The PDK used here is ASAP7 with modified .lib files: the timing, capacitance and power values were changed, while the .lef, .gds and wire RC files are unchanged. All results below are for the modified .lib, and differ from what the original PDK gives.

`src/rtl/ll_fifo_drain_arbiter_if.sv`:
```
// ---------------------------------------------------------------------------
// ll_fifo_drain_arbiter_if
// Bundles the signals between the drain arbiter, the shared linked-list FIFO
// and the downstream consumer.
//   fifo_empty   per-queue empty flags from the shared FIFO
//   fifo_data    head word of the queue addressed by fifo_pop_sel
//   qmask        per-queue drain enable (1 = eligible)
//   fifo_pop     pop strobe to the shared FIFO
//   fifo_pop_sel queue being popped
//   out_valid    output buffer non-empty
//   out_ready    consumer accepts the head entry
//   out_data     head entry data
//   out_qid      queue id of the head entry
// Modport slave is the arbiter's view; master is the surrounding logic.
// ---------------------------------------------------------------------------
interface ll_fifo_drain_arbiter_if #(
   parameter int WIDTH     = 8,
   parameter int NUM_FIFOS = 2,
   parameter int SEL_WIDTH = $clog2(NUM_FIFOS)
);
   logic [NUM_FIFOS-1:0] fifo_empty;
   logic [WIDTH-1:0]     fifo_data;
   logic [NUM_FIFOS-1:0] qmask;
   logic                 fifo_pop;
   logic [SEL_WIDTH-1:0] fifo_pop_sel;
   logic                 out_valid;
   logic                 out_ready;
   logic [WIDTH-1:0]     out_data;
   logic [SEL_WIDTH-1:0] out_qid;

   modport slave (
      input  fifo_empty, fifo_data, qmask, out_ready,
      output fifo_pop, fifo_pop_sel, out_valid, out_data, out_qid
   );

   modport master (
      output fifo_empty, fifo_data, qmask, out_ready,
      input  fifo_pop, fifo_pop_sel, out_valid, out_data, out_qid
   );
endinterface

```
`src/rtl/ll_fifo_drain_arbiter.sv`:
```
// ---------------------------------------------------------------------------
// ll_fifo_drain_arbiter
// Drain stage for the shared linked-list FIFO. Picks a non-empty, enabled
// queue by round-robin, pops it, and captures {queue id, word} into a
// 2-entry output buffer that feeds the consumer over valid/ready. The pop
// decision uses only the registered buffer count, so consumer backpressure
// has no combinational path back to the shared FIFO.
// Ports:
//   clk  clock, all state updates on posedge
//   rst  asynchronous, active-high reset
//   bus  ll_fifo_drain_arbiter_if.slave (FIFO side + consumer side)
// ---------------------------------------------------------------------------
module ll_fifo_drain_arbiter #(
   parameter int WIDTH     = 8,
   parameter int NUM_FIFOS = 2,
   parameter int SEL_WIDTH = $clog2(NUM_FIFOS)
) (
   input  logic                   clk,
   input  logic                   rst,
   ll_fifo_drain_arbiter_if.slave bus
);

   localparam logic [SEL_WIDTH-1:0] LAST_Q = SEL_WIDTH'(NUM_FIFOS - 1);

   logic [NUM_FIFOS-1:0] elig;
   logic [SEL_WIDTH-1:0] rr_ptr;
   logic [SEL_WIDTH-1:0] grant;
   logic [SEL_WIDTH-1:0] idx;
   logic                 found;
   logic [1:0]           count;
   logic                 pop;
   logic                 deq;
   logic [WIDTH-1:0]     head_data;
   logic [SEL_WIDTH-1:0] head_qid;
   logic [WIDTH-1:0]     tail_data;
   logic [SEL_WIDTH-1:0] tail_qid;

   assign elig = ~bus.fifo_empty & bus.qmask;

   // Round-robin search starting at rr_ptr; wrap is explicit so that
   // non-power-of-two queue counts never index past the last queue.
   always_comb begin
      grant = rr_ptr;
      found = 1'b0;
      idx   = rr_ptr;
      for (int unsigned k = 0; k < NUM_FIFOS; k++) begin
         if (!found && elig[idx]) begin
            grant = idx;
            found = 1'b1;
         end
         idx = (idx == LAST_Q) ? '0 : idx + 1'b1;
      end
   end

   assign pop = ~rst & (count < 2'd2) & (|elig);
   assign deq = (count != 2'd0) & bus.out_ready;

   assign bus.fifo_pop     = pop;
   assign bus.fifo_pop_sel = pop ? grant : rr_ptr;
   assign bus.out_valid    = (count != 2'd0);
   assign bus.out_data     = head_data;
   assign bus.out_qid      = head_qid;

   // Head is always the oldest entry. A new word lands in the head when the
   // buffer is (or is about to become) empty, otherwise behind it in tail.
   always_ff @(posedge clk or posedge rst) begin
      if (rst) begin
         count     <= '0;
         rr_ptr    <= '0;
         head_data <= '0;
         head_qid  <= '0;
         tail_data <= '0;
         tail_qid  <= '0;
      end else begin
         count <= count + {1'b0, pop} - {1'b0, deq};
         if (pop) begin
            rr_ptr <= (grant == LAST_Q) ? '0 : grant + 1'b1;
         end
         if (pop && ((count == 2'd0) || ((count == 2'd1) && deq))) begin
            head_data <= bus.fifo_data;
            head_qid  <= grant;
         end else if (deq && (count == 2'd2)) begin
            head_data <= tail_data;
            head_qid  <= tail_qid;
         end
         if (pop && (count == 2'd1) && !deq) begin
            tail_data <= bus.fifo_data;
            tail_qid  <= grant;
         end
      end
   end

endmodule

```
`src/flat_wrapper.sv`:
```
// flat-port wrapper written by rule: the top's interface ports become plain ports
module ll_fifo_drain_arbiter_flat 
#(
   parameter int WIDTH     = 8,
   parameter int NUM_FIFOS = 2,
   parameter int SEL_WIDTH = $clog2(NUM_FIFOS)
)
  (clk, rst, bus_fifo_empty, bus_fifo_data, bus_qmask, bus_out_ready, bus_fifo_pop, bus_fifo_pop_sel, bus_out_valid, bus_out_data, bus_out_qid);
  ll_fifo_drain_arbiter_if #(.WIDTH(WIDTH), .NUM_FIFOS(NUM_FIFOS), .SEL_WIDTH(SEL_WIDTH)) bus_i ();
  input  logic clk;
  input  logic rst;
  input wire logic [$bits(bus_i.fifo_empty)-1:0] bus_fifo_empty;
  input wire logic [$bits(bus_i.fifo_data)-1:0] bus_fifo_data;
  input wire logic [$bits(bus_i.qmask)-1:0] bus_qmask;
  input wire logic [$bits(bus_i.out_ready)-1:0] bus_out_ready;
  output wire logic [$bits(bus_i.fifo_pop)-1:0] bus_fifo_pop;
  output wire logic [$bits(bus_i.fifo_pop_sel)-1:0] bus_fifo_pop_sel;
  output wire logic [$bits(bus_i.out_valid)-1:0] bus_out_valid;
  output wire logic [$bits(bus_i.out_data)-1:0] bus_out_data;
  output wire logic [$bits(bus_i.out_qid)-1:0] bus_out_qid;
  assign bus_i.fifo_empty = bus_fifo_empty;
  assign bus_i.fifo_data = bus_fifo_data;
  assign bus_i.qmask = bus_qmask;
  assign bus_i.out_ready = bus_out_ready;
  assign bus_fifo_pop = bus_i.fifo_pop;
  assign bus_fifo_pop_sel = bus_i.fifo_pop_sel;
  assign bus_out_valid = bus_i.out_valid;
  assign bus_out_data = bus_i.out_data;
  assign bus_out_qid = bus_i.out_qid;
  ll_fifo_drain_arbiter #(.WIDTH(WIDTH), .NUM_FIFOS(NUM_FIFOS), .SEL_WIDTH(SEL_WIDTH)) u_core (.clk(clk), .rst(rst), .bus(bus_i));
endmodule
```
`config.mk`:
```
export PLATFORM = asap7
export DESIGN_NAME = ll_fifo_drain_arbiter_flat
export DESIGN_NICKNAME = d
export VERILOG_FILES = /design/src/rtl/ll_fifo_drain_arbiter_if.sv /design/src/rtl/ll_fifo_drain_arbiter.sv /design/src/flat_wrapper.sv
export SDC_FILE = /design/constraint.sdc
export NUM_CORES = 1
export LEC_CHECK = 0
export BUFFER_PORTS_ARGS = -buffer_cell BUFx4_ASAP7_75t_R
export CORE_ASPECT_RATIO = 2
export CORE_UTILIZATION = 45
export CORNER = WC
export CTS_CLUSTER_DIAMETER = 25
export CTS_CLUSTER_SIZE = 25
export DETAILED_ROUTE_END_ITERATION = 10
export PLACE_DENSITY = 0.72
export SLEW_MARGIN = 20
export SYNTH_ARGS = -nofsm -noshare
export SYNTH_HDL_FRONTEND = slang
export SYNTH_SLANG_ARGS = --single-unit
export WC_NLDM_LIB_FILES = /design/modified/asap7sc7p5t_AO_RVT_SS_nldm_211120.lib /design/modified/asap7sc7p5t_INVBUF_RVT_SS_nldm_220122.lib /design/modified/asap7sc7p5t_OA_RVT_SS_nldm_211120.lib /design/modified/asap7sc7p5t_SIMPLE_RVT_SS_nldm_211120.lib /design/modified/asap7sc7p5t_SEQ_RVT_SS_nldm_220123.lib
```
`constraint.sdc`:
```
# times in ps, capacitances in fF
create_clock -name clk -period 440 [get_ports clk]
set_clock_uncertainty 5 [all_clocks]
set_input_delay 88 -clock clk [delete_from_list [all_inputs] [get_ports clk]]
set_output_delay 88 -clock clk [all_outputs]
set_load 10 [all_outputs]
```
`asap7_excerpts/config.mk`:
```
# Some lines of asap7/config.mk
# The design's config.mk overrides what is set with ?=.
export DONT_USE_CELLS          = *x1p*_ASAP7* *xp*_ASAP7*
export DONT_USE_CELLS          += SDF* ICG*
export PLACE_DENSITY ?= 0.60
export MIN_ROUTING_LAYER       ?= M2
export MIN_CLK_ROUTING_LAYER   ?= M4
export MAX_ROUTING_LAYER       ?= M7
```
`asap7_excerpts/tech.lef`:
```
# Some lines of asap7/lef/asap7_tech_1x_201209.lef
LAYER M1
  TYPE ROUTING ;
  DIRECTION VERTICAL ;
  PITCH 0.036 ;
  WIDTH 0.018 ;
END M1
LAYER M2
  TYPE ROUTING ;
  DIRECTION HORIZONTAL ;
  WIDTH 0.018 ;
  PITCH 0.045 0.036 ;
END M2
LAYER M3
  TYPE ROUTING ;
  DIRECTION VERTICAL ;
  PITCH 0.036 ;
  WIDTH 0.018 ;
END M3
LAYER M4
  TYPE ROUTING ;
  DIRECTION HORIZONTAL ;
  PITCH 0.048 ;
  WIDTH 0.024 ;
END M4
LAYER M5
  TYPE ROUTING ;
  DIRECTION VERTICAL ;
  PITCH 0.048 ;
  WIDTH 0.024 ;
END M5
LAYER M6
  TYPE ROUTING ;
  DIRECTION HORIZONTAL ;
  PITCH 0.064 ;
  WIDTH 0.032 ;
END M6
LAYER M7
  TYPE ROUTING ;
  DIRECTION VERTICAL ;
  PITCH 0.064 ;
  WIDTH 0.032 ;
  TYPE ROUTING ;
  DIRECTION VERTICAL ;
END M7
# Some lines of asap7/lef/asap7sc7p5t_28_R_1x_220121a.lef
SITE asap7sc7p5t
  CLASS CORE ;
  SIZE 0.054 BY 0.270 ;
END asap7sc7p5t
```
`asap7_excerpts/setRC.tcl`:
```
# Some lines of asap7/setRC.tcl
# Resistance in kohm and capacitance in fF, per um of wire. Final timing uses extracted values instead.
set_layer_rc -layer M2 -resistance 4.62311E-02 -capacitance 1.84542E-01
set_layer_rc -layer M3 -resistance 3.63251E-02 -capacitance 1.53955E-01
set_layer_rc -layer M4 -resistance 2.03083E-02 -capacitance 1.89434E-01
set_layer_rc -layer M5 -resistance 1.93005E-02 -capacitance 1.71593E-01
set_layer_rc -layer M6 -resistance 1.18619E-02 -capacitance 1.76146E-01
set_layer_rc -layer M7 -resistance 1.25311E-02 -capacitance 1.47030E-01
set_wire_rc -signal -resistance 3.23151E-02 -capacitance 1.73323E-01
set_wire_rc -clock -resistance 5.13971E-02 -capacitance 1.44549E-01
```
`asap7_excerpts/modified/cells.lib`:
```
/* modified .lib: these are not the original PDK's values */
/* An excerpt, not the whole library; the values are the modified ones that the flow read. Cells:
   for some kinds of gate, the type with the most total area after synthesis of the first run. Some
   cells of the worst setup path after synthesis of the first run are included. Some of that path's
   arcs have their delay table, with only the index points near the path's slews and loads. The
   other tables are samples, cut to their first index points. Units and nominal conditions, the same
   in each file, are given once. Everything else is left out. */
/* /design/modified/asap7sc7p5t_AO_RVT_SS_nldm_211120.lib (modified) */
library (asap7sc7p5t_AO_RVT_SS_nldm_211120) {
  delay_model : table_lookup;
  capacitive_load_unit (1,ff);
  leakage_power_unit : "1pW";
  time_unit : "1ps";
  voltage_unit : "1V";
  nom_voltage : 0.63;
  lu_table_template (delay_template_7x7_x1) {
    variable_1 : input_net_transition;
    variable_2 : total_output_net_capacitance;
  }
  cell (AOI21x1_ASAP7_75t_R) {
    area : 0.11664;
    leakage_power () {
      value : 2387.58;
    }
    pin (Y) {
      direction : output;
      function : "(!A1 * !B) + (!A2 * !B)";
      timing () {
        related_pin : "A1";
        timing_sense : negative_unate;
        timing_type : combinational;
        cell_rise (delay_template_7x7_x1) {
          index_1 ("5, 10");
          index_2 ("0.36, 0.72");
          values ( \
            "12.4058, 14.9378", \
            "13.6304, 16.1808" \
          );
        }
      }
    }
    pin (A1) {
      direction : input;
      capacitance : 0.782382;
    }
    pin (A2) {
      direction : input;
      capacitance : 0.672868;
    }
    pin (B) {
      direction : input;
      capacitance : 0.810426;
    }
  }
}
/* /design/modified/asap7sc7p5t_INVBUF_RVT_SS_nldm_220122.lib (modified) */
library (asap7sc7p5t_INVBUF_RVT_SS_nldm_211120) {
  lu_table_template (delay_template_7x7_x1) {
    variable_1 : input_net_transition;
    variable_2 : total_output_net_capacitance;
  }
  cell (BUFx6f_ASAP7_75t_R) {
    area : 0.1458;
    leakage_power () {
      value : 9900.99;
    }
    pin (Y) {
      direction : output;
      function : "A";
      timing () {
        related_pin : "A";
        timing_sense : positive_unate;
        timing_type : combinational;
        cell_rise (delay_template_7x7_x1) {
          index_1 ("5, 10, 20");
          index_2 ("2.88, 5.76, 11.52");
          values ( \
            "21.1495, 25.0509, 31.9731", \
            "23.1085, 27.0763, 33.9407", \
            "26.873, 30.7419, 37.6054" \
          );
        }
      }
    }
    pin (A) {
      direction : input;
      capacitance : 1.20878;
    }
  }
  cell (INVx1_ASAP7_75t_R) {
    area : 0.04374;
    leakage_power () {
      value : 1209.24;
    }
    pin (Y) {
      direction : output;
      function : "!A";
    }
    pin (A) {
      direction : input;
      capacitance : 0.54404;
    }
  }
  cell (INVx4_ASAP7_75t_R) {
    area : 0.08748;
    pin (Y) {
      direction : output;
      function : "!A";
      timing () {
        related_pin : "A";
        timing_sense : negative_unate;
        timing_type : combinational;
        cell_rise (delay_template_7x7_x1) {
          index_1 ("5, 10");
          index_2 ("11.52, 23.04");
          values ( \
            "30.0789, 53.9718", \
            "32.4123, 56.3055" \
          );
        }
      }
    }
    pin (A) {
      direction : input;
      capacitance : 2.04068;
    }
  }
}
/* /design/modified/asap7sc7p5t_OA_RVT_SS_nldm_211120.lib (modified) */
library (asap7sc7p5t_OA_RVT_SS_nldm_211120) {
  lu_table_template (delay_template_7x7_x1) {
    variable_1 : input_net_transition;
    variable_2 : total_output_net_capacitance;
  }
  power_lut_template (power_template_7x7_x1) {
    variable_1 : input_transition_time;
    variable_2 : total_output_net_capacitance;
  }
  cell (OA21x2_ASAP7_75t_R) {
    area : 0.10206;
    leakage_power () {
      value : 4766.75;
    }
    pin (Y) {
      direction : output;
      function : "(A1 * B) + (A2 * B)";
      internal_power () {
        related_pin : "B";
        when : "(!A1 * A2)";
        rise_power (power_template_7x7_x1) {
          index_1 ("5, 10");
          index_2 ("1.44, 2.88, 5.76");
          values ( \
            "0.112876, 0.117835, 0.122455", \
            "0.111297, 0.116081, 0.12078" \
          );
        }
      }
    }
    pin (A1) {
      direction : input;
      capacitance : 0.523265;
    }
    pin (A2) {
      direction : input;
      capacitance : 0.553782;
    }
    pin (B) {
      direction : input;
      capacitance : 0.54224;
    }
  }
  cell (OAI21x1_ASAP7_75t_R) {
    area : 0.11664;
    pin (Y) {
      direction : output;
      function : "(!A1 * !A2) + (!B)";
      timing () {
        related_pin : "A2";
        timing_sense : negative_unate;
        timing_type : combinational;
        cell_fall (delay_template_7x7_x1) {
          index_1 ("80, 160");
          index_2 ("5.76, 11.52");
          values ( \
            "55.3319, 82.3174", \
            "72.1859, 103.331" \
          );
        }
      }
    }
    pin (A1) {
      direction : input;
      capacitance : 1.0488;
    }
    pin (A2) {
      direction : input;
      capacitance : 0.891854;
    }
    pin (B) {
      direction : input;
      capacitance : 1.19091;
    }
  }
}
/* /design/modified/asap7sc7p5t_SIMPLE_RVT_SS_nldm_211120.lib (modified) */
library (asap7sc7p5t_SIMPLE_RVT_SS_nldm_211120) {
  lu_table_template (delay_template_7x7_x1) {
    variable_1 : input_net_transition;
    variable_2 : total_output_net_capacitance;
  }
  power_lut_template (power_template_7x7_x1) {
    variable_1 : input_transition_time;
    variable_2 : total_output_net_capacitance;
  }
  cell (AND2x2_ASAP7_75t_R) {
    area : 0.08748;
    pin (Y) {
      direction : output;
      function : "(A * B)";
      timing () {
        related_pin : "A";
        timing_sense : positive_unate;
        timing_type : combinational;
        cell_rise (delay_template_7x7_x1) {
          index_1 ("10, 20, 40, 80");
          index_2 ("5.76, 11.52");
          values ( \
            "44.0864, 62.391", \
            "46.6103, 64.918", \
            "51.2578, 69.6688", \
            "58.9805, 77.4211" \
          );
        }
      }
      timing () {
        related_pin : "B";
        timing_sense : positive_unate;
        timing_type : combinational;
        cell_rise (delay_template_7x7_x1) {
          index_1 ("80, 160, 320");
          index_2 ("1.44, 2.88");
          values ( \
            "46.9175, 52.5532", \
            "59.2051, 65.0686", \
            "75.046, 81.5653" \
          );
        }
      }
    }
    pin (A) {
      direction : input;
      capacitance : 0.469871;
    }
    pin (B) {
      direction : input;
      capacitance : 0.514907;
    }
  }
  cell (AND4x1_ASAP7_75t_R) {
    area : 0.10206;
    leakage_power () {
      value : 1604.74;
    }
    pin (Y) {
      direction : output;
      function : "(A * B * C * D)";
    }
    pin (A) {
      direction : input;
      capacitance : 0.580714;
    }
    pin (B) {
      direction : input;
      capacitance : 0.536488;
    }
    pin (C) {
      direction : input;
      capacitance : 0.532674;
    }
    pin (D) {
      direction : input;
      capacitance : 0.552805;
    }
  }
  cell (NAND2x2_ASAP7_75t_R) {
    area : 0.1458;
    leakage_power () {
      value : 4120.38;
    }
    pin (Y) {
      direction : output;
      function : "(!A) + (!B)";
      timing () {
        related_pin : "A";
        timing_sense : negative_unate;
        timing_type : combinational;
        cell_rise (delay_template_7x7_x1) {
          index_1 ("5, 10");
          index_2 ("1.44, 2.88");
          values ( \
            "17.5252, 23.0967", \
            "19.3931, 25.0505" \
          );
        }
      }
    }
    pin (A) {
      direction : input;
      capacitance : 1.39715;
    }
    pin (B) {
      direction : input;
      capacitance : 1.49054;
    }
  }
  cell (NOR2x2_ASAP7_75t_R) {
    area : 0.1458;
    leakage_power () {
      value : 2759.16;
    }
    pin (Y) {
      direction : output;
      function : "(!A * !B)";
      timing () {
        related_pin : "A";
        timing_sense : negative_unate;
        timing_type : combinational;
        cell_rise (delay_template_7x7_x1) {
          index_1 ("5, 10");
          index_2 ("1.44, 2.88, 5.76");
          values ( \
            "13.3981, 17.9308, 26.8804", \
            "14.9557, 19.5199, 28.503" \
          );
        }
      }
    }
    pin (A) {
      direction : input;
      capacitance : 2.09975;
    }
    pin (B) {
      direction : input;
      capacitance : 2.23558;
    }
  }
  cell (OR4x1_ASAP7_75t_R) {
    area : 0.10206;
    leakage_power () {
      value : 1373.82;
    }
    pin (Y) {
      direction : output;
      function : "(A) + (B) + (C) + (D)";
      timing () {
        related_pin : "A";
        timing_sense : positive_unate;
        timing_type : combinational;
        cell_rise (delay_template_7x7_x1) {
          index_1 ("5, 10");
          index_2 ("0.72, 1.44, 2.88");
          values ( \
            "17.9799, 22.5313, 31.2508", \
            "19.7277, 24.28, 33.047" \
          );
        }
      }
      internal_power () {
        related_pin : "D";
        rise_power (power_template_7x7_x1) {
          index_1 ("5, 10");
          index_2 ("0.72, 1.44, 2.88");
          values ( \
            "0.0971986, 0.100574, 0.103338", \
            "0.0950167, 0.0983154, 0.101255" \
          );
        }
      }
    }
    pin (A) {
      direction : input;
      capacitance : 0.437651;
    }
    pin (B) {
      direction : input;
      capacitance : 0.402805;
    }
    pin (C) {
      direction : input;
      capacitance : 0.399624;
    }
    pin (D) {
      direction : input;
      capacitance : 0.414707;
    }
  }
  cell (TIEHIx1_ASAP7_75t_R) {
    area : 0.04374;
    leakage_power () {
      value : 1.20752;
    }
    pin (H) {
      direction : output;
      function : "1";
    }
  }
}
/* /design/modified/asap7sc7p5t_SEQ_RVT_SS_nldm_220123.lib (modified) */
library (asap7sc7p5t_SEQ_RVT_SS_nldm_220123) {
  lu_table_template (delay_template_7x7) {
    variable_1 : input_net_transition;
    variable_2 : total_output_net_capacitance;
  }
  power_lut_template (passive_power_template_7x1) {
    variable_1 : input_transition_time;
  }
  cell (DFFASRHQNx1_ASAP7_75t_R) {
    area : 0.37908;
    leakage_power () {
      value : 7287.99;
    }
    pin (QN) {
      direction : output;
      function : "IQN";
      timing () {
        related_pin : "CLK";
        timing_sense : non_unate;
        timing_type : rising_edge;
        cell_rise (delay_template_7x7) {
          index_1 ("5, 10, 20");
          index_2 ("0.72, 1.44");
          values ( \
            "78.4275, 86.8836", \
            "80.3432, 88.8145", \
            "84.2103, 92.6897" \
          );
        }
      }
    }
    pin (CLK) {
      direction : input;
      capacitance : 0.460021;
      internal_power () {
        when : "(!D * !RESETN * !SETN * !QN)";
        rise_power (passive_power_template_7x1) {
          index_1 ("5, 10");
          values ( \
            "0.195287, 0.19384" \
          );
        }
      }
    }
    pin (D) {
      direction : input;
      capacitance : 0.55948;
    }
    pin (RESETN) {
      direction : input;
      capacitance : 0.746267;
    }
    pin (SETN) {
      direction : input;
      capacitance : 1.08799;
    }
    ff (IQN,IQNN) {
      clear : "!SETN";
      clocked_on : "CLK";
      next_state : "!D";
      preset : "!RESETN";
    }
  }
}
```
Results with the modified .lib:
## After elaboration in Yosys (flattened, before gate mapping)

Cells that the tools add are included.

- Magnitude comparators: 3
- Bitwise gates (word level): 6
- Mux-type cells: 13
- Reductions and logical operators: 13
- Add/sub/neg operators: 4
- Equality and inequality tests: 2

Operators by type and width:

| operator | number |
|---|---|
| 8-bit 2-to-1 mux | 2 |
| 1-bit 2-to-1 mux | 11 |
| 1-bit logical AND | 6 |
| 1-bit by 2-bit less-than comparator with 1-bit output, second input constant | 2 |
| 2-bit nonzero test | 2 |
| 1-bit AND | 3 |
| 1-bit adder, second input constant | 2 |
| 2-bit by 1-bit adder with 2-bit output | 1 |
| 2-bit AND | 1 |
| 2-bit by 1-bit == test with 1-bit output, second input constant | 1 |
| 2-bit == test, second input constant | 1 |
| 1-bit logical NOT | 2 |
| 2-bit logical NOT | 1 |
| 2-bit less-than comparator, second input constant | 1 |
| 2-bit inverter | 1 |
| 2-bit OR reduction | 1 |
| 2-bit by 1-bit subtractor with 2-bit output | 1 |
| 1-bit logical OR | 1 |
| 1-bit inverter | 1 |

- Input port bits: 15
- Flip-flop bits (word level): 21
- Output and inout bits: 12
- Word-level logic and storage cells: 47

## Logic depth before layout (Yosys ltp)

Gate-level depths: netlist of the first run.

- Depth in word-level cells: 10
- Gate-level depth with buffers: 5
- Depth with buffers taken out: 4

## Least setup slack after synthesis of the first run

Ideal clock, no wire load.

- Path type: input -> output
- Start point: input port rst
- End point: output port bus_fifo_pop_sel
- Arrival: 318.3 ps
- Setup slack: 28.7 ps
- Path buffers: 0
- Cell stages on the path: 4
- Cell sequence: INVx4 AND2x2 AND2x2 OAI21x1

- Longest elaborated chain between the ends: 4

RTL lines:

| what | line | source |
|---|---|---|
| start, declared | flat_wrapper.sv:11 | `input logic rst;` |
| 1-bit inverter | ll_fifo_drain_arbiter.sv:55 | `assign pop = ~rst & (count < 2'd2) & (\|elig);` |
| 1-bit AND (2 in series) | ll_fifo_drain_arbiter.sv:55 |  |
| via bus_fifo_pop | flat_wrapper.sv:16 | `output wire logic [$bits(bus_i.fifo_pop)-1:0] bus_fifo_pop;` |
| 1-bit 2-to-1 mux | ll_fifo_drain_arbiter.sv:59 | `assign bus.fifo_pop_sel = pop ? grant : rr_ptr;` |
| end, declared | flat_wrapper.sv:17 | `output wire logic [$bits(bus_i.fifo_pop_sel)-1:0] bus_fifo_pop_sel;` |

The timed path passes the listed nets, and every way through them passes these cells.

## Worst setup path in the final report of the first run

- Start point: register u_core.count[1]
- End point: output port bus_fifo_pop_sel

- Longest elaborated chain between the ends: 4

RTL lines:

| what | line | source |
|---|---|---|
| start, declared | ll_fifo_drain_arbiter.sv:30 | `logic [1:0] count;` |
| start signal, assigned | ll_fifo_drain_arbiter.sv:75 | `count <= count + {1'b0, pop} - {1'b0, deq};` |
| 2-bit less-than comparator | ll_fifo_drain_arbiter.sv:55 |  |
| 1-bit AND (2 in series) | ll_fifo_drain_arbiter.sv:55 |  |
| 1-bit 2-to-1 mux | ll_fifo_drain_arbiter.sv:59 |  |

Every way passes these cells.

## The excerpt's cells in the synthesized netlist of the first run

Cells by type:

| cell | number | total area (um2) |
|---|---|---|
| DFFASRHQNx1 | 21 | 7.961 |
| OA21x2 | 18 | 1.837 |
| OR4x1 | 17 | 1.735 |
| INVx1 | 22 | 0.962 |
| AOI21x1 | 8 | 0.933 |
| AND4x1 | 9 | 0.919 |
| BUFx6f | 2 | 0.292 |
| NOR2x2 | 2 | 0.292 |
| OAI21x1 | 2 | 0.233 |
| AND2x2 | 2 | 0.175 |
| NAND2x2 | 1 | 0.146 |
| INVx4 | 1 | 0.087 |
| TIEHIx1 | 1 | 0.044 |
| types not in the excerpt (14) | 22 | 2.070 |
| total | 128 | 17.686 |

## Slew, load and delay along the worst setup path after synthesis of the first run

Ideal clock, no wire load.

- Path type: input -> output
- Arrival at the input port: 88.0 ps

Arcs:

| cell | timing arc | edge in and out | input transition (ps) | fanout | load capacitance (fF) | cell delay (ps) |
|---|---|---|---|---|---|---|
| INVx4 | A->Y | fall->rise | 0.0 | 23 | 17.68 | 40.5 |
| AND2x2 | B->Y | rise->rise | 84.8 | 3 | 1.62 | 48.4 |
| AND2x2 | A->Y | rise->rise | 21.5 | 3 | 11.45 | 65.0 |
| OAI21x1 | A2->Y | rise->fall | 84.9 | 1 | 10.00 | 76.4 |

- Arrival: 318.3 ps
- Data required time: 347.0 ps
- Setup slack: 28.7 ps

Results with the modified .lib:
==> flow_metrics.py, run 1 <==
metrics = {
    "status": {
        "outcome": "complete, but fails checks",
        "violations": "negative setup slack",
    },
    "synthesis": {
        "netlist_instances": 128,
        "synth_seq_cells": 21,
        "synth_area_um2": 17.69,
        "syn-mean-instance-area_um2": 0.1382,
        "yosysWarnings": 1,
        "ys_seq_area_share_pct": 45.01,
        "ys_types": 27,
    },
    "cells_and_area": {
        "area_growth_syn_to_layout_pct": 31.74,
        "n_antenna_cell": 0,
        "nets": 195,
        "layout_common_cells": "BUFx4 (24), INVx1 (23), DFFASRHQNx1 (21), TIEHIx1 (21), OA21x2 (18)",
        "stdcell_count": 243,
        "fin_area_um2": 23.30,
        "final_common_cell": "BUFx4",
        "drive_gt1_share_pct": 37.99,
    },
    "clock_tree": {
        "cts-root-buf": "BUFx2",
        "cts_sinks": 21,
        "clockBufferDepth": 2,
        "insertion_delay_ps": 75,
        "cts_buffers": 3,
        "holdBufCountCts": 0,
        "cts_tree": "done",
        "cts.clk_slew.worst_paths_ps": 60,
        "cts.htree.levels": 1,
    },
    "global_route": {
        "grt-ovfl-total": 0,
        "track_usage_pct": 7.112,
        "grt_max_degree": 20,
        "grt_pass1_vias": 1372,
        "grt_pass1_wl_um": 647,
    },
    "critical_path": {
        "r2r_slack_ps": 48,
        "cp_num_buf_inv": 1,
        "slowest_delay_ps": 129,
        "rr_startpoint": "u_core.count[1]$_DFF_PP0_",
        "cp_data_arrival_time_ps": 353,
        "worstPathCellList": "AND2x2 > AND2x4 > OAI21x1 > BUFx6f",
        "critical_path_required_ps": 347,
        "crit_path_start_kind": "flip-flop",
        "path_class": "reg2out",
        "path_max_fanout": 3,
        "slowest_stage": "DFFASRHQNx1",
        "r2r_end": "u_core.bus.out_data[0]$_DFFE_PP0P_",
        "worstSetupEndpointType": "output pin",
        "ff2ff_path_depth": 5,
        "critPathTopFamily": "flip-flops",
    },
    "routing": {
        "vias": 1431,
        "wirelength_um": 393,
        "via_per_inst": 5.889,
        "drtIter0Drc": 13,
        "ant_nets": 0,
        "dr.pass1.iters": 2,
        "wire_per_inst_um": 1.617,
        "drc": 0,
    },
    "sta": {
        "period_share_pct": 101.3,
        "rsz0062_at_grt": "yes",
        "setup_tns_ps": -5.670,
        "worst_pin_slew_ps": 160.4,
        "hold_violations": 0,
        "setup_slack_ps": -5.670,
        "min_period_ps": 445.7,
        "max_freq_mhz": 2244,
        "slew_violations": 0,
        "slew_headroom_pct": 49.86,
        "finalSetupViolCount": 1,
    },
    "floorplan": {
        "fp.dieW_um": 6.432,
        "rows": 32,
        "core-area_um2": 37.79,
        "die_h_um": 10.86,
        "initial_core_util_pct": 46.80,
        "dieArea_um2": 69.88,
        "io_pins": 27,
    },
    "power_and_ir_drop": {
        "switching_share_pct": 44.20,
        "pwr-share-comb_pct": 51.4,
        "p_leak_nw": 352.8,
        "power.total_mw": 0.1972,
        "power_density_mw_per_mm2": 8465,
        "p_int_mw": 0.1097,
        "power_frac_seq_pct": 38.5,
        "p_switching_mw": 0.08717,
        "clock_power_share_pct": 10.1,
        "irDropWorstVdd_v": 0.002480,
    },
    "place": {
        "placed_area_um2": 22.70,
        "dp_cells": 236,
        "dp_hpwl_um": 291.9,
        "gp_congestion": 0.5264,
        "io_buffers": 26,
        "place_ws_ps": 29.68,
    },
    "run": {
        "cap_violations": 0,
    },
    "hold_path": {
        "hp-class": "in2async",
    },
}
-- timing repair --
| item | 4_1_cts | 5_1_grt |
|---|---|---|
| setup buffers | 3 | 0 |
| pin swaps | 3 | 0 |
| resized for setup | 3 | 1 |
| setup endpoints to repair | 2 | 3 |
-- final cells by class --
| class | instances | area (µm²) |
|---|---|---|
| tie cells | 21 | 0.9185 |
| well taps | 64 | 1.866 |
| repair buffers | 36 | 3.441 |
| inverters | 25 | 1.166 |
| clock buffers | 3 | 0.2187 |
| multi-input cells | 72 | 7.684 |
| flip-flops and latches | 21 | 7.961 |
| clock inverters | 1 | 0.04374 |
| fillers | 214 | 14.49 |
-- cells in the mapped netlist --
cell type | instances | area share, %
OR2x2 | 2 | 0.99
BUFx3 | 3 | 1.5
TIEHIx1 | 1 | 0.25
NAND2x1 | 1 | 0.49
AND4x1 | 9 | 5.2
INVx4 | 1 | 0.49
BUFx6f | 2 | 1.6
AOI22x1 | 1 | 0.82
OR5x1 | 1 | 0.66
OAI22x1 | 1 | 0.82
BUFx4f | 1 | 0.66
OA21x2 | 18 | 10
NOR2x2 | 2 | 1.6
OR4x1 | 17 | 9.8
INVx1 | 22 | 5.4
AO21x1 | 1 | 0.49
OAI21x1 | 2 | 1.3
DFFASRHQNx1 | 21 | 45
AOI21x1 | 8 | 5.3
BUFx2 | 3 | 1.2
NAND2x2 | 1 | 0.82
OR3x1 | 1 | 0.49
AO22x1 | 1 | 0.74
AND3x1 | 3 | 1.5
INVx2 | 2 | 0.66
OA211x2 | 1 | 0.66
AND2x2 | 2 | 0.99
-- metal layers --
metal / track usage [%] / routed length (µm) / part of all wire (%) / vias to the layer above
M1: - / - / - / 525
M2: 12.86 / 124 / 32 / 801
M3: 16.62 / 222 / 56 / 88
M4: 2.035 / 31 / 7.9 / 17
M5: 2.480 / 14 / 3.6 / 0
M6: 0 / 0 / 0 / 0
M7: 0 / 0 / 0 / -
-- stage by stage --
step                util, %  hold WS (ps)
floorplan                 -         78.45
global placement      60.07         83.92
detailed placement    60.07         85.87
CTS                   61.61         16.84
global route          61.65         14.72
finish                61.65         15.31
-- state kept, by name (all words and copies together) (netlist names) --
name / flops
u_core.rr_ptr: 1
u_core.bus.out_data: 8
u_core.tail_qid: 1
u_core.bus.out_qid: 1
u_core.count: 2
u_core.tail_data: 8
-- power by group through the flow --
stage / clock (mW) / sequential [mW] / combinational [mW]
global placement: 0 / 0.0771 / 0.0983
detailed placement: 0 / 0.0776 / 0.0990
floorplan: 0 / 0.0750 / 0.0780
CTS: 0.0198 / 0.0758 / 0.101
finish: 0.0199 / 0.0758 / 0.101
global route: 0.0211 / 0.0768 / 0.105
-- how the worst max path moves through the flow --
stage,from,end,depth (start not counted)
detailed placement,bus_fifo_empty[0],bus_fifo_pop_sel,6
global placement,rst,bus_fifo_pop_sel,6
floorplan,rst,bus_fifo_pop_sel,4
global route,u_core.count[1]$_DFF_PP0_,bus_fifo_pop_sel,4
finish,u_core.count[1]$_DFF_PP0_,bus_fifo_pop_sel,4
CTS,u_core.count[1]$_DFF_PP0_,bus_fifo_pop_sel,4
-- cells by family after synthesis --
kind of cell / count (synthesis) / share of synthesized area [%]
AO/OA/AOI/OAI: 33 / 20.53
buffers and inverters: 34 / 11.62
flip-flops: 21 / 45.01
other: 1 / 0.2473
AND/OR/NAND/NOR: 39 / 22.59
(Power assumes the default switching activity.)
==> run 2, diff against run 1 <==
--- a/config.mk
+++ b/config.mk
@@ -5,6 +5,7 @@
 export SDC_FILE = /design/constraint.sdc
 export NUM_CORES = 1
 export LEC_CHECK = 0
+export ABC_AREA = 1
 export BUFFER_PORTS_ARGS = -buffer_cell BUFx4_ASAP7_75t_R
 export CORE_ASPECT_RATIO = 2
 export CORE_UTILIZATION = 45
@@ -13,7 +14,7 @@
 export CTS_CLUSTER_SIZE = 25
 export DETAILED_ROUTE_END_ITERATION = 10
 export PLACE_DENSITY = 0.72
-export SLEW_MARGIN = 20
+export SLEW_MARGIN = 15
 export SYNTH_ARGS = -nofsm -noshare
 export SYNTH_HDL_FRONTEND = slang
 export SYNTH_SLANG_ARGS = --single-unit
Results with the modified .lib:
==> flow_metrics.py, run 2 <==
metrics = {
    "clock_tree": {
        "insertion_delay_ps": 73,
        "cts.clk_slew.worst_paths_ps": 56,
        "cts.htree.levels": 1,
        "cts_tree": "done",
        "cts_sinks": 21,
        "cts_buffers": 3,
        "cts-root-buf": "BUFx2",
        "clockBufferDepth": 2,
    },
    "routing": {
        "wire_per_inst_um": 1.230,
        "wl_m3_um": 175,
        "drtIter0Drc": 18,
        "ant_nets": 0,
        "dr_wl_m4_um": 16,
        "via_per_inst": 5.000,
        "drc": 0,
        "wl_m2_um": 101,
        "wirelength_um": 310,
        "dr.pass1.iters": 2,
        "vias": 1260,
    },
    "floorplan": {
        "dieArea_um2": 71.84,
        "initial_core_util_pct": 45.93,
        "fp.dieW_um": 6.514,
        "die_h_um": 11.03,
        "rows": 33,
        "core-area_um2": 39.93,
        "io_pins": 27,
    },
    "critical_path": {
        "worstSetupEndpointType": "output pin",
        "path_max_fanout": 2,
        "cp_num_buf_inv": 2,
        "critPathTopFamily": "flip-flops",
        "path_class": "reg2out",
        "worstPathCellList": "NAND2x2 > INVx2 > NAND3x2 > OAI21x1 > BUFx6f",
        "critical_path_required_ps": 347,
        "cp_data_arrival_time_ps": 362,
        "slowest_stage": "DFFASRHQNx1",
        "crit_path_start_kind": "flip-flop",
        "slowest_delay_ps": 122,
    },
    "sta": {
        "finalSetupViolCount": 1,
        "rsz0062_at_grt": "yes",
        "slew_headroom_pct": 50.76,
        "min_period_ps": 454.7,
        "slew_violations": 0,
        "setup_slack_ps": -14.72,
        "max_freq_mhz": 2199,
        "hold_violations": 0,
        "hold_slack_ps": 24.11,
        "worst_pin_slew_ps": 157.6,
        "period_share_pct": 103.3,
    },
    "run": {
        "cap_violations": 0,
    },
    "synthesis": {
        "ys_types": 23,
        "ys_seq_area_share_pct": 43.40,
        "syn-mean-instance-area_um2": 0.1422,
        "synth_top_area_cell": "DFFASRHQNx1",
        "synth_commonest_cells": "INVx1 (25), DFFASRHQNx1 (21), NAND2x1 (18), OAI21x1 (18)",
        "synth-main-ff-cell": "DFFASRHQNx1",
        "synth_seq_cells": 21,
        "yosys-top-cells-area": "DFFASRHQNx1 (43%), OAI21x1 (11%), NAND2x1 (8.6%)",
        "yosysWarnings": 1,
        "synth_most_common_cell": "INVx1",
        "async_reset_ff_share_pct": 100.0,
        "netlist_instances": 129,
        "synth_top_area_share_pct": 43.40,
        "synth_area_um2": 18.34,
    },
    "power_and_ir_drop": {
        "pwr-share-comb_pct": 56.9,
        "power.total_mw": 0.2362,
        "power_frac_seq_pct": 35.0,
        "switching_share_pct": 48.98,
        "p_leak_nw": 369.8,
        "power_density_mw_per_mm2": 9615,
        "p_switching_mw": 0.1157,
        "clock_power_share_pct": 8.1,
        "irDropWorstVdd_v": 0.003278,
        "p_int_mw": 0.1201,
    },
    "hold_path": {
        "hp-class": "in2reg",
    },
    "cells_and_area": {
        "drive_gt1_share_pct": 30.11,
        "area_growth_syn_to_layout_pct": 33.94,
        "stdcell_count": 252,
        "n_fill_cell": 228,
        "final_common_cell": "INVx1",
        "layout_common_cells": "INVx1 (25), BUFx4 (23), DFFASRHQNx1 (21), TIEHIx1 (21)",
        "n_antenna_cell": 0,
        "nets": 202,
    },
    "global_route": {
        "grt-ovfl-total": 0,
        "grt_max_degree": 22,
        "use_m3_pct": 12.82,
        "track_usage_pct": 5.649,
        "top_usage_layer": "M3",
        "grt_pass1_vias": 1268,
        "use_m2_pct": 10.29,
        "use_m4_pct": 1.176,
        "grt_pass1_wl_um": 530,
    },
    "status": {
        "outcome": "complete, but fails checks",
        "violations": "negative setup slack",
    },
    "place": {
        "dp_cells": 243,
        "io_buffers": 26,
        "dp_hpwl_um": 253.9,
        "gp_congestion": 0.4976,
    },
}
run 2: final timing paths:
| check | to | from | depth (start not counted) | slack [ps] |
|---|---|---|---|---|
| max | bus_fifo_pop_sel | u_core.count[1]$_DFF_PP0_ | 5 | -15 |
| min in group asynchronous | u_core.bus.out_data[7]$_DFFE_PP0P_ | rst | 3 | 75 |
| max in group asynchronous | u_core.count[1]$_DFF_PP0_ | rst | 3 | 304 |
| min | u_core.count[1]$_DFF_PP0_ | bus_out_ready | 2 | 24 |
| min reg2reg | u_core.tail_data[6]$_DFFE_PP0P_ | u_core.tail_data[6]$_DFFE_PP0P_ | 1 | 80 |
| max reg2reg | u_core.bus.out_data[2]$_DFFE_PP0P_ | u_core.count[1]$_DFF_PP0_ | 7 | 4 |
run 2: cell type report:
class	count	area, µm²	share of cell area [%]
Clock buffer	3	0.2187	0.8902
Clock inverter	1	0.04374	0.1780
Inverter	28	1.312	5.341
Multi-Input combinational cell	74	8.529	34.72
Sequential cell	21	7.961	32.40
Tap cell	66	1.925	7.834
Tie cell	21	0.9185	3.739
Timing Repair Buffer	38	3.660	14.90
run 2: worst reg2reg max path, delay by kind of cell, from the launching register on:
kind | cells | stage delay (ps)
compound gates | 2 | 44
simple gates | 3 | 152
flops | 1 | 122
buf+inv | 2 | 85
run 2: what timing repair did:
action                                  4_1_cts  5_1_grt
setup buffers                                 3        2
resized for setup                             4        4
endpoints found under the setup margin        2        1
pin swaps                                     2        3
hold buffers                                  0        0
run 2: per-layer routing:
layer | vias up | share of wire (%)
M7 | - | 0
M6 | 0 | 0
M5 | 0 | 5.8
M4 | 19 | 5.2
M3 | 61 | 56
M2 | 688 | 33
M1 | 492 | -
run 2: logic make-up (layout without fill, tap and decap cells):
group           after synthesis  after routing  share of synthesized area (%)
xor+xnor                      1              1                         0.8744
buf+inv                      33             70                          10.57
other cells                   1             21                         0.2385
flops                        21             21                          43.40
compound gates               34             34                          23.29
simple gates                 39             39                          21.62
run 2: power by group through the flow:
stage | logic (mW) | registers [mW] | clock network (mW)
3_5_place_dp | 0.131 | 0.0846 | 0
3_3_place_gp | 0.130 | 0.0838 | 0
2_1_floorplan | 0.103 | 0.0826 | 0
6_report | 0.134 | 0.0828 | 0.0191
5_1_grt | 0.140 | 0.0843 | 0.0203
4_1_cts | 0.134 | 0.0829 | 0.0193
run 2: stage by stage:
stage	setup slack, ps	area [µm²]	utilization, %	setup TNS (ps)
after global routing	-29.05	24.57	61.52	-101.8
after global placement	32.03	23.68	59.29	0
final	-14.72	24.57	61.52	-14.72
after floorplan	7.236	19.27	-	0
after detailed placement	25.16	23.68	59.29	0
after CTS	-17.63	24.23	60.68	-17.63
